File: config.mk
export PLATFORM = asap7
export DESIGN_NAME = instr_fetch_flat
export DESIGN_NICKNAME = d
export VERILOG_FILES = /design/src/rtl/instr_fetch_if.sv /design/src/rtl/instr_fetch.sv /design/src/flat_wrapper.sv
export SDC_FILE = /design/constraint.sdc
export NUM_CORES = 1
export LEC_CHECK = 0
export BUFFER_PORTS_ARGS = -buffer_cell BUFx4_ASAP7_75t_R
export CORE_UTILIZATION = 36
export CORNER = BC
export CTS_CLUSTER_DIAMETER = 40
export DETAILED_ROUTE_END_ITERATION = 8
export PLACE_DENSITY = 0.64
export SYNTH_ARGS = -nofsm -noshare
export SYNTH_HDL_FRONTEND = slang
export SYNTH_SLANG_ARGS = --single-unit
export TNS_END_PERCENT = 5
File: constraint.sdc
# times in ps, capacitances in fF
create_clock -name clk -period 330 [get_ports clk]
set_input_delay 33 -clock clk [delete_from_list [all_inputs] [get_ports clk]]
set_output_delay 33 -clock clk [all_outputs]
set_load 5 [all_outputs]
File: src/rtl/instr_fetch_if.sv
// Fetch-stage bus: ROM address/data, redirect request and the decode-side
// handshake with its held instruction, error pulse and handoff counter.
interface instr_fetch_if;
    logic [31:0] instr_addr;
    logic [31:0] instr_data;
    logic        redirect_en;
    logic [31:0] redirect_addr;
    logic        out_ready;
    logic        out_valid;
    logic [31:0] if_pc;
    logic [31:0] if_instr;
    logic        misalign_err;
    logic [31:0] fetch_count;

    // Fetch unit side
    modport master (
        output instr_addr,
        input  instr_data,
        input  redirect_en,
        input  redirect_addr,
        input  out_ready,
        output out_valid,
        output if_pc,
        output if_instr,
        output misalign_err,
        output fetch_count
    );

    // ROM / decode / branch-unit side
    modport slave (
        input  instr_addr,
        output instr_data,
        output redirect_en,
        output redirect_addr,
        output out_ready,
        input  out_valid,
        input  if_pc,
        input  if_instr,
        input  misalign_err,
        input  fetch_count
    );
endinterface

File: src/rtl/instr_fetch.sv
// Single-stage instruction fetch: PC register driving an asynchronous ROM,
// one output register toward decode with a valid/ready stall, redirect flush
// with one bubble, misaligned-target pulse and a handoff counter.
module instr_fetch #(
    parameter logic [31:0] RESET_PC  = 32'h0000_0000,
    parameter logic [31:0] NOP_INSTR = 32'h0000_0013
) (
    input  logic          clk,
    input  logic          reset,
    instr_fetch_if.master bus
);

    // Low bits are forced to zero so a mis-set parameter cannot create an unaligned PC.
    localparam logic [31:0] PC_RST = {RESET_PC[31:2], 2'b00};

    logic [31:0] pc_q,          pc_d;
    logic [31:0] if_pc_q,       if_pc_d;
    logic [31:0] if_instr_q,    if_instr_d;
    logic        out_valid_q,   out_valid_d;
    logic        misalign_q,    misalign_d;
    logic [31:0] fetch_count_q, fetch_count_d;

    logic        load;
    logic        handoff;

    // Output register may accept a new word when empty or being drained.
    assign load    = !out_valid_q || bus.out_ready;
    assign handoff = out_valid_q && bus.out_ready;

    // Next-state: redirect flushes, otherwise load advances, otherwise stall.
    always_comb begin
        pc_d        = pc_q;
        if_pc_d     = if_pc_q;
        if_instr_d  = if_instr_q;
        out_valid_d = out_valid_q;
        misalign_d  = 1'b0;
        if (bus.redirect_en) begin
            // if_pc is left alone; only valid/instr mark the bubble.
            pc_d        = {bus.redirect_addr[31:2], 2'b00};
            out_valid_d = 1'b0;
            if_instr_d  = NOP_INSTR;
            misalign_d  = |bus.redirect_addr[1:0];
        end else if (load) begin
            if_pc_d     = pc_q;
            if_instr_d  = bus.instr_data;
            out_valid_d = 1'b1;
            pc_d        = pc_q + 32'd4;
        end
    end

    // A handoff still counts on a redirect edge; the held word left the stage.
    always_comb begin
        fetch_count_d = fetch_count_q + {31'd0, handoff};
    end

    // State registers with synchronous reset overriding everything.
    always_ff @(posedge clk) begin
        if (reset) begin
            pc_q          <= PC_RST;
            if_pc_q       <= 32'd0;
            if_instr_q    <= NOP_INSTR;
            out_valid_q   <= 1'b0;
            misalign_q    <= 1'b0;
            fetch_count_q <= 32'd0;
        end else begin
            pc_q          <= pc_d;
            if_pc_q       <= if_pc_d;
            if_instr_q    <= if_instr_d;
            out_valid_q   <= out_valid_d;
            misalign_q    <= misalign_d;
            fetch_count_q <= fetch_count_d;
        end
    end

    assign bus.instr_addr   = pc_q;
    assign bus.out_valid    = out_valid_q;
    assign bus.if_pc        = if_pc_q;
    assign bus.if_instr     = if_instr_q;
    assign bus.misalign_err = misalign_q;
    assign bus.fetch_count  = fetch_count_q;

endmodule

File: src/flat_wrapper.sv
// flat-port wrapper written by rule: the top's interface ports become plain ports
module instr_fetch_flat 
#(
    parameter logic [31:0] RESET_PC  = 32'h0000_0000,
    parameter logic [31:0] NOP_INSTR = 32'h0000_0013
)
  (clk, reset, bus_instr_addr, bus_instr_data, bus_redirect_en, bus_redirect_addr, bus_out_ready, bus_out_valid, bus_if_pc, bus_if_instr, bus_misalign_err, bus_fetch_count);
  instr_fetch_if bus_i ();
  input  logic clk;
  input  logic reset;
  output wire logic [$bits(bus_i.instr_addr)-1:0] bus_instr_addr;
  input wire logic [$bits(bus_i.instr_data)-1:0] bus_instr_data;
  input wire logic [$bits(bus_i.redirect_en)-1:0] bus_redirect_en;
  input wire logic [$bits(bus_i.redirect_addr)-1:0] bus_redirect_addr;
  input wire logic [$bits(bus_i.out_ready)-1:0] bus_out_ready;
  output wire logic [$bits(bus_i.out_valid)-1:0] bus_out_valid;
  output wire logic [$bits(bus_i.if_pc)-1:0] bus_if_pc;
  output wire logic [$bits(bus_i.if_instr)-1:0] bus_if_instr;
  output wire logic [$bits(bus_i.misalign_err)-1:0] bus_misalign_err;
  output wire logic [$bits(bus_i.fetch_count)-1:0] bus_fetch_count;
  assign bus_instr_addr = bus_i.instr_addr;
  assign bus_i.instr_data = bus_instr_data;
  assign bus_i.redirect_en = bus_redirect_en;
  assign bus_i.redirect_addr = bus_redirect_addr;
  assign bus_i.out_ready = bus_out_ready;
  assign bus_out_valid = bus_i.out_valid;
  assign bus_if_pc = bus_i.if_pc;
  assign bus_if_instr = bus_i.if_instr;
  assign bus_misalign_err = bus_i.misalign_err;
  assign bus_fetch_count = bus_i.fetch_count;
  instr_fetch #(.RESET_PC(RESET_PC), .NOP_INSTR(NOP_INSTR)) u_core (.clk(clk), .reset(reset), .bus(bus_i));
endmodule
# Yosys cells after proc, flatten, opt, wreduce, memory -nomap -nowiden
# Cells that the tools add are included.
# Widths: inputs -> output; s select.
[totals] reg_bits=130 in_bits=68 word_cells=20
[op_classes] addsub=2 n_mux=2 bitwise=1 n_reduce_logical=8
[op_table] op="$mux 32" n=2
[op_table] op="$add 32x1->32" n=1
[op_table] op="$add 32x3->32 const B" n=1
[op_table] op="$reduce_or 2->1" n=3
[op_table] op="$reduce_and 2->1" n=1
[op_table] op="$reduce_bool 2->1" n=1
[op_table] op="$logic_and 1x1->1" n=1
[op_table] op="$logic_not 1->1" n=1
[op_table] op="$logic_or 1x1->1" n=1
[op_table] op="$not 1->1" n=1

# Depth between registers and ports, before layout
# Gate-level depths: netlist of run 1.
[depth] word_depth=4 mapped_depth=7

# Worst setup path before layout of run 1
# No wires, ideal clock.
[synth_path] path_kind="register -> register" from="reg u_core.pc_q[19] (netlist: u_core.bus.instr_addr[19])" to="reg u_core.pc_q[25] (netlist: u_core.bus.instr_addr[25])" setup_ps=10.1 t_arrival_ps=198.1 required_time_ps=319.9 slack_ps=121.8 path_stages_with_launch=6 path_buffers=0 period_less_slack_ps=208.2 cell_sequence="DFFHQNx1 OR4x1 OR5x1 OR5x1 XNOR2x1 OA211x2"
[synth_between] elab_chain_len=3
[synth_lines] element="start: declaration" line="instr_fetch.sv:16" text="logic [31:0] pc_q, pc_d;"
[synth_lines] element="start signal: assignment" line="instr_fetch.sv:66" text="pc_q <= pc_d;"
[synth_lines] element="$add 32x3->32" line="instr_fetch.sv:47" text="pc_d = pc_q + 32'd4;"
[synth_lines] element="$mux 32" line="instr_fetch.sv:43" text="end else if (load) begin"
[synth_lines] element="$mux 32" line="instr_fetch.sv:37" text="if (bus.redirect_en) begin"
# Every way passes these cells. The select of a mux whose other input is x is not followed.
# A chain may end at the register's enable or synchronous reset.

# Worst setup path after layout of run 1
[layout_path] from="reg u_core.out_valid_q (netlist: u_core.bus.out_valid)" to="reg u_core.fetch_count_q[22] (netlist: u_core.bus.fetch_count[22])"
[layout_between] elab_chain_len=2
[layout_lines] element="start: declaration" line="instr_fetch.sv:19" text="logic out_valid_q, out_valid_d;"
[layout_lines] element="start signal: assignment" line="instr_fetch.sv:69" text="out_valid_q <= out_valid_d;"
[layout_lines] element="$logic_and 1x1->1" line="instr_fetch.sv:28" text="assign handoff = out_valid_q && bus.out_ready;"
[layout_lines] element="$add 32x1->32" line="instr_fetch.sv:53" text="fetch_count_d = fetch_count_q + {31'd0, handoff};"
[layout_lines] element="end signal: assignment" line="instr_fetch.sv:71" text="fetch_count_q <= fetch_count_d;"
[layout_lines] element="end: declaration" line="instr_fetch.sv:21" text="logic [31:0] fetch_count_q, fetch_count_d;"
# Every way passes these cells.

==> results.json, run 1 <==
{
  "design_area_um2": 119,
  "yosysTopAreaCellShare_pct": 40.0,
  "clkTransAtPathRegs_ps": 12,
  "numPortBuffers": 193,
  "via_per_inst": 6.98,
  "status": "completed",
  "netlist_area_um2": 91.8,
  "fp-row-count": 58,
  "drtIter0Drc": 113,
  "p_per_area_mw_per_mm2": 13700,
  "start_util_pct": 36.8,
  "cp-start-kind": "flip-flop",
  "die_h_um": 18.0,
  "ioPinCount": 198,
  "synth_ff_type": "DFFHQNx1",
  "grt_pass1_vias": 6543,
  "rsz0062_at_grt": "false",
  "async_flop_share_pct": 0,
  "place_ws_ps": 85.3,
  "regArea_um2": 36.7,
  "hold_viol": 0,
  "placed_cell_area_um2": 112,
  "ant_nets": 0,
  "via_count": 7416,
  "drt-pass1-iter-count": 4,
  "path_buf_inv": 0,
  "cts_resized": 0,
  "clock_skew_ps": 4.61,
  "synthTopCellsByArea": "DFFHQNx1, OA211x2, INVx1",
  "synthCells": 749,
  "fin_crit_ps": 249,
  "synthDistinctLibCells": 29,
  "cts_sinks": 126,
  "finalSetupViolCount": 0,
  "finalCritPeriodShare_pct": 75.4,
  "cpMaxStageDelayCell": "OR5x1",
  "route.detailed.drc": 0,
  "worst_slack_ps": 81.3,
  "synth_most_common_cell": "INVx1",
  "hold_path_class": "in -> reg",
  "synth_area_leader_cell": "DFFHQNx1",
  "synthTopCellsByCount": "INVx1, DFFHQNx1, OA211x2",
  "cap_viol_max_count": 0,
  "maxClockFrequency_mhz": 4020,
  "synth-seq-cells": 126,
  "grt_pass1_wl_um": 3540,
  "irDropWorstVdd_v": 0.00472,
  "avgSynthCellArea_um2": 0.123,
  "htree_num_levels": 4,
  "drive_above_1_share_pct": 46.5,
  "track_usage_pct": 8.58,
  "wl_um": 2340,
  "core-area_um2": 249,
  "dp_hpwl_um": 1680,
  "ctsHoldBuffers": 14,
  "multiInputGateArea_um2": 45.3,
  "tns_ps": 0,
  "die_x_um": 18.0,
  "relSlewSlack_pct": 55.9,
  "area_growth_pct": 29.7,
  "nets": 1002,
  "ys_seq_area_share_pct": 40.0,
  "cts_root_buf": "BUFx4",
  "wl_per_cell_um": 2.20,
  "gp_congestion": 0.582,
  "worst-setup-path-type": "reg -> reg",
  "critical_path.max_fanout": 19,
  "yosysWarnings": 1,
  "cts_tree": "built",
  "worstMarginPinSlew_ps": 141,
  "grt-ovfl-total": 0,
  "end_kind": "flip-flop",
  "arrival_ps": 298,
  "dieArea_um2": 323,
  "p_leak_nw": 79.1,
  "insertion_delay_ps": 63,
  "critPathTopFamily": "simple AND/OR/NAND/NOR gates",
  "path_cells": "OR2x2 -> OR5x1 -> OR4x1 -> OR3x1 -> AOI21x1",
  "antenna_cells": 0,
  "critPathMaxStageDelay_ps": 67,
  "post-cts-setup-buffer-count": 0,
  "grt_max_degree": 55,
  "cts_buffer_depth": 2,
  "cts_inserted_buffers": 17,
  "fill_cells": 1291,
  "required_ps": 379,
  "slew_viol_final": 0
}
-- sequential cells by signal, indices dropped and copies added (netlist names) --
register,flops
u_core.bus.out_valid,1
u_core.bus.fetch_count,32
u_core.bus.if_instr,32
u_core.bus.misalign_err,1
u_core.bus.instr_addr,30
u_core.bus.if_pc,30
-- per-layer routing --
layer | track usage (%) | wire, µm | vias to the layer above
M7 | 0 | 0 | -
M6 | 0 | 0 | 0
M2 | 22.5 | 1030 | 3921
M4 | 3.31 | 245 | 101
M1 | - | - | 2885
M5 | 2.65 | 92 | 0
M3 | 14.1 | 962 | 509
-- where the power goes --
group / switching (mW) / internal (mW) / leakage, nW
registers: 0.0178 / 0.606 / 20.4
clock network: 0.270 / 0.475 / 5.74
logic: 0.124 / 0.132 / 53.0
-- path summary, 6_finish.rpt --
path                                              endpoint  cells after the start                       start  slack [ps]
worst max-delay path            u_core.bus.fetch_count[22]                      5        u_core.bus.out_valid          81
worst min-delay path                u_core.bus.if_instr[0]                      4           bus_instr_data[0]           3
worst max register to register  u_core.bus.fetch_count[22]                      5        u_core.bus.out_valid          81
worst min register to register  u_core.bus.fetch_count[31]                      3  u_core.bus.fetch_count[31]          46
-- cell type report --
cell class	count	share of cell area (%)
clock buffer	24	4.48
inverter	132	4.86
tie	4	0.147
clock inverter	8	0.625
timing repair buffer	216	18.2
tap	116	2.84
sequential	126	30.9
multi-input combinational	437	38.0
-- cells in the final DEF (no fill, tap or decap), drive strengths merged, types with 2 or more instances in the layout --
master | synthesis | routed
OR4 | 41 | 41
INV | 132 | 140
BUF | 53 | 240
NOR2 | 20 | 20
NOR3 | 3 | 3
DFFHQN | 126 | 126
AND3 | 26 | 26
XNOR2 | 29 | 29
NAND2 | 15 | 15
AOI21 | 6 | 6
OR3 | 39 | 39
AO21 | 37 | 37
AO32 | 6 | 6
OA211 | 64 | 64
TIELO | 1 | 4
AND4 | 2 | 2
OA21 | 20 | 20
OR2 | 54 | 54
OAI21 | 11 | 11
AO221 | 4 | 4
AND2 | 34 | 34
OR5 | 22 | 22
-- worst reg2reg max path: cells and delay by family (launching register included) --
family,cells,stage delay (ps)
simple gates,4,180
flops,1,47
compound gates,1,9
-- per-stage QoR --
step	power, mW	utilization [%]	hold WS (ps)	cells
finish	1.63	47.7	3.04	1063
global route	1.66	47.7	0.0904	1063
CTS	1.63	47.7	0.486	1062
detailed placement	0.894	44.8	46.1	1016
global placement	0.894	44.8	45.5	1016
floorplan	0.806	-	35.5	752
-- cells by family (layout without fill, tap and decap cells) --
| logic type | Yosys count | after routing | synth area share (%) |
|---|---|---|---|
| and+or+nand+nor | 257 | 257 | 26.1 |
| AOI/OAI and AO/OA | 151 | 151 | 17.9 |
| DFF | 126 | 126 | 40.0 |
| buffers and inverters | 185 | 380 | 10.6 |
| xor gates and xnor gates | 29 | 29 | 5.23 |
| other | 1 | 4 | 0.0476 |
Note: power is estimated with default switching activity, not from simulation.
==> inputs of run 2 (changes only) <==
Settings changed: ABC_AREA set to 1, PLACE_DENSITY 0.64 to 0.63.
Clock period 330 ps to 230 ps, I/O delays scaled along.
==> results.json, run 2 <==
{
  "wl_per_cell_um": 1.96,
  "m4RoutedLength_um": 195,
  "maxClockFrequency_mhz": 4820,
  "clkTransAtPathRegs_ps": 17,
  "slew_viol_final": 0,
  "grt_max_degree": 58,
  "synth_area_leader_cell": "DFFHQNx1",
  "rsz0062_at_grt": "false",
  "ys_seq_area_share_pct": 35.0,
  "hold_path_class": "in -> reg",
  "post-cts-setup-buffer-count": 0,
  "relSlewSlack_pct": 73.2,
  "htree_num_levels": 4,
  "finalSetupViolCount": 0,
  "required_ps": 285,
  "dieArea_um2": 364,
  "fin_hold_ws_ps": 2.83,
  "grt_pass1_vias": 7894,
  "synthCells": 881,
  "cts_tree": "built",
  "track_usage_pct": 8.77,
  "die_x_um": 19.1,
  "worstMarginPinSlew_ps": 85.6,
  "placed_cells": 1172,
  "drive_above_1_share_pct": 42.6,
  "wl_um": 2590,
  "final_cells": 1320,
  "die_h_um": 19.1,
  "dp_hpwl_um": 1960,
  "hold_viol": 0,
  "ctsHoldBuffers": 108,
  "nets": 1251,
  "grt-ovfl-total": 0,
  "cts_resized": 0,
  "wl_m2_um": 1040,
  "avgSynthCellArea_um2": 0.119,
  "synthDistinctLibCells": 32,
  "worst-setup-path-type": "reg -> reg",
  "layout_commonest_cell": "BUFx4",
  "cp-start-kind": "flip-flop",
  "netlist_area_um2": 105,
  "fp-row-count": 62,
  "p_leak_nw": 87.7,
  "end_kind": "flip-flop",
  "arrival_ps": 262,
  "synth_most_common_cell": "INVx1",
  "finalCritPeriodShare_pct": 90.2,
  "numPortBuffers": 193,
  "p_per_area_mw_per_mm2": 16900,
  "layout_common_cells": "BUFx4, INVx1, NAND2x1",
  "grt_pass1_wl_um": 4070,
  "antenna_cells": 0,
  "via_count": 8256,
  "yosysWarnings": 1,
  "tns_ps": 0,
  "synthTopCellsByCount": "INVx1, NAND2x1, DFFHQNx1",
  "synth_ff_type": "DFFHQNx1",
  "cts_root_buf": "BUFx4",
  "clock_skew_ps": 5.69,
  "p_total_mw": 2.41,
  "irDropWorstVdd_v": 0.00524,
  "async_flop_share_pct": 0,
  "core-area_um2": 285,
  "insertion_delay_ps": 64,
  "critical_path.max_fanout": 31,
  "start_util_pct": 36.8,
  "cts_buffer_depth": 2,
  "synthTopCellsByArea": "DFFHQNx1, NAND2x1, NOR2x1",
  "cap_viol_max_count": 0,
  "area_growth_pct": 36.1,
  "route.m3.wl_um": 1260,
  "ant_nets": 0,
  "drtIter0Drc": 196,
  "drt-pass1-iter-count": 3,
  "yosysTopAreaCellShare_pct": 35.0,
  "via_per_inst": 6.25,
  "cts_inserted_buffers": 17,
  "synth-seq-cells": 126,
  "gp_congestion": 0.551,
  "route.detailed.drc": 0,
  "fin_crit_ps": 207,
  "ioPinCount": 198,
  "utilization_pct": 50.1,
  "status": "completed",
  "cts_sinks": 126
}
run 2: cell count changes after synthesis, moves of 22 or more:
cell,delta
NAND2x1,+119
NOR2x1,+85
AOI21x1,+47
OR2x2,-42
OR4x1,-40
OR3x1,-39
NAND3x1,+28
AO21x1,-26
INVx1,+25
OR5x1,-22
run 2: worst paths after layout:
| kind | slack [ps] | depth (start not counted) | start | endpoint |
|---|---|---|---|---|
| max | 23 | 8 | u_core.bus.out_valid | u_core.bus.instr_addr[8] |
| min | 3 | 5 | bus_redirect_addr[20] | u_core.bus.instr_addr[20] |
| min reg2reg | 41 | 1 | u_core.bus.if_pc[14] | u_core.bus.if_pc[14] |
| max reg2reg | 23 | 8 | u_core.bus.out_valid | u_core.bus.instr_addr[8] |
run 2: power by group:
group	total (mW)	switching [mW]	internal (mW)	leakage, nW
combinational	0.395	0.198	0.198	61.2
clock	1.12	0.438	0.682	6.02
sequential	0.896	0.0289	0.867	20.4
total	2.41	0.665	1.75	87.7
run 2: layer usage:
layer / vias to the layer above / part of all wire, % / GRT usage [%]
M2: 4356 / 40 / 19.6
M7: - / 0 / 0
M6: 0 / 0 / 0
M3: 377 / 49 / 17.7
M5: 0 / 3.6 / 2.41
M4: 131 / 7.5 / 2.94
M1: 3392 / - / -
run 2: cell families (layout without fill, tap and decap cells):
kind of cell	Yosys count	in the layout	share of synthesized area [%]
AOI/OAI and AO/OA	197	197	21.8
xor gates and xnor gates	7	7	1.07
buffers and inverters	200	512	9.52
DFF	126	126	35.0
other	1	4	0.0417
and+or+nand+nor	350	350	32.6
run 2: cell type report:
type,count,area [µm²]
tap,124,3.62
sequential,126,36.7
multi-input combinational,554,58.2
inverter,161,7.13
clock inverter,10,2.43
tie,4,0.175
clock buffer,22,5.15
timing repair buffer,319,29.3
fill,1492,142
run 2: metrics by stage:
step	area, µm²	setup slack (ps)
6_report	143	22.5
5_1_grt	143	13.3
3_5_place_dp	127	30.4
3_3_place_gp	127	33.1
2_1_floorplan	105	39.3
4_1_cts	142	26.4
run 2: worst max-delay path, cell delays in order, from the launching register on:
cell	delay [ps]
DFFHQNx1	51
NOR2x2	27
NOR2x2	15
BUFx6f	21
AND2x2	20
AOI221x1	11
BUFx2	19
AOI21x1	8
BUFx2	14
==> inputs of run 3 (changes only) <==
Settings changed: BUFFER_PORTS_ARGS -buffer_cell BUFx4_ASAP7_75t_R to not set, DONT_BUFFER_PORTS set to 1, PLACE_DENSITY 0.63 to 0.57, TNS_END_PERCENT 5 to 30.
==> results.json, run 3 (synthesized netlist as in run 2, its figures left out) <==
{
  "cts_sinks": 126,
  "grt_max_degree": 60,
  "placed_cells": 979,
  "nets": 1148,
  "worstMarginPinSlew_ps": 223,
  "fin_crit_ps": 225,
  "multiInputGateArea_um2": 58.3,
  "gp_congestion": 0.555,
  "cts_tree": "built",
  "wl_per_cell_um": 2.12,
  "wl_um": 2580,
  "drt-pass1-iter-count": 4,
  "relSlewSlack_pct": 30.4,
  "hold_viol": 0,
  "critPathMaxStageDelay_ps": 51,
  "cp_common_cell": "BUFx2",
  "finalSetupViolCount": 0,
  "path_buf_inv": 3,
  "arrival_ps": 283,
  "fp-row-count": 62,
  "status": "completed",
  "clkTransAtPathRegs_ps": 13,
  "p_leak_nw": 75.7,
  "required_ps": 288,
  "antenna_cells": 0,
  "slew_viol_final": 0,
  "via_count": 7875,
  "ioPinCount": 198,
  "critPathTopFamily": "simple AND/OR/NAND/NOR gates",
  "m4RoutedLength_um": 236,
  "maxClockFrequency_mhz": 4440,
  "die_x_um": 19.1,
  "hold_path_class": "in -> reg",
  "worst-setup-path-type": "reg -> reg",
  "cts_inserted_buffers": 17,
  "track_usage_pct": 8.65,
  "drtIter0Drc": 129,
  "htree_num_levels": 4,
  "ant_nets": 0,
  "start_util_pct": 36.8,
  "design_area_um2": 128,
  "placed_cell_area_um2": 107,
  "irDropWorstVdd_v": 0.00685,
  "regArea_um2": 36.7,
  "cp-start-kind": "flip-flop",
  "grt_pass1_wl_um": 3930,
  "insertion_delay_ps": 64,
  "path_cells": "NOR2x2 -> AND2x2 -> AO22x1 -> BUFx2 -> AOI21x1 -> BUFx2 -> AOI21x1 -> BUFx2",
  "wl_m2_um": 963,
  "p_per_area_mw_per_mm2": 17900,
  "dieArea_um2": 364,
  "cts_buffer_depth": 2,
  "clock_skew_ps": 4.70,
  "finalCritPeriodShare_pct": 97.8,
  "fill_cells": 1479,
  "cap_viol_max_count": 0,
  "cpMaxStageDelayCell": "DFFHQNx1",
  "end_kind": "flip-flop",
  "drive_above_1_share_pct": 37.3,
  "numPortBuffers": 0,
  "layout_common_cells": "BUFx2, INVx1, NAND2x1",
  "dp_hpwl_um": 1850,
  "cts_root_buf": "BUFx4",
  "route.m3.wl_um": 1210,
  "layout_commonest_cell": "BUFx2",
  "grt-ovfl-total": 0,
  "grt_pass1_vias": 7609,
  "rsz0062_at_grt": "true",
  "final_cells": 1216,
  "route.detailed.drc": 0,
  "die_h_um": 19.1,
  "core-area_um2": 285,
  "via_per_inst": 6.48,
  "area_growth_pct": 22.4,
  "critical_path.max_fanout": 23
}
[run 3: cell types whose count changed in the layout (fill, tap and decap cells not counted), sizes merged]
cell     previous run  this run
CKINVDC             6         2
BUF               341       237
INV               165       169
[run 3: worst reg2reg max path, stage delays in order, from the launching register on]
cell	delay, ps
DFFHQNx1	51
NOR2x2	26
AND2x2	46
AO22x1	35
BUFx2	14
AOI21x1	8
BUFx2	14
AOI21x1	6
BUFx2	20
[run 3: power by group]
part	switching [mW]	internal [mW]
combinational	0.191	0.140
clock	0.417	0.648
sequential	0.0294	0.868
total	0.637	1.66
[run 3: timing repair]
item / in CTS / in global routing
resized for setup: 0 / 1
hold endpoints to repair: 86 / 3
setup buffers: 0 / 0
hold buffers: 203 / 3
endpoints found under the setup margin: 0 / 19
[run 3: path summary, 6_finish.rpt]
path / start / end / slack [ps] / cells after the start
worst max-delay path: u_core.bus.out_valid / u_core.bus.instr_addr[31] / 5 / 8
worst max register to register: u_core.bus.out_valid / u_core.bus.instr_addr[31] / 5 / 8
worst min register to register: u_core.bus.if_pc[14] / u_core.bus.if_pc[14] / 41 / 1
worst min-delay path: bus_out_ready / u_core.bus.fetch_count[0] / 3 / 4
[run 3: layer usage]
layer	global-route usage (%)	part of all wire, %
M2	18.0	37
M3	17.2	47
M4	3.65	9.2
M5	3.55	6.5
M6	0	0
M7	0	0
[run 3: per-stage QoR]
| stage | hold slack [ps] | total power [mW] | util, % | setup TNS (ps) | setup WS, ps |
|---|---|---|---|---|---|
| after floorplan | 26.6 | 1.15 | - | 0 | 39.3 |
| after global placement | 23.6 | 1.16 | 37.6 | 0 | 22.2 |
| after detailed placement | 24.2 | 1.16 | 37.6 | 0 | 20.5 |
| after CTS | -9.05 | 2.30 | 45.0 | 0 | 4.64 |
| after global routing | 0.0763 | 2.34 | 45.1 | -9.91 | -4.38 |
| final | 3.06 | 2.29 | 45.1 | 0 | 4.98 |
[run 3: area by class of cell]
type / instances / share of cell area, %
clock buffers: 21 / 3.83
inverters: 161 / 5.55
repair buffers: 216 / 12.5
clock inverters: 10 / 1.15
tie cells: 4 / 0.136
flip-flops and latches: 126 / 28.6
well taps: 124 / 2.82
multi-input cells: 554 / 45.4
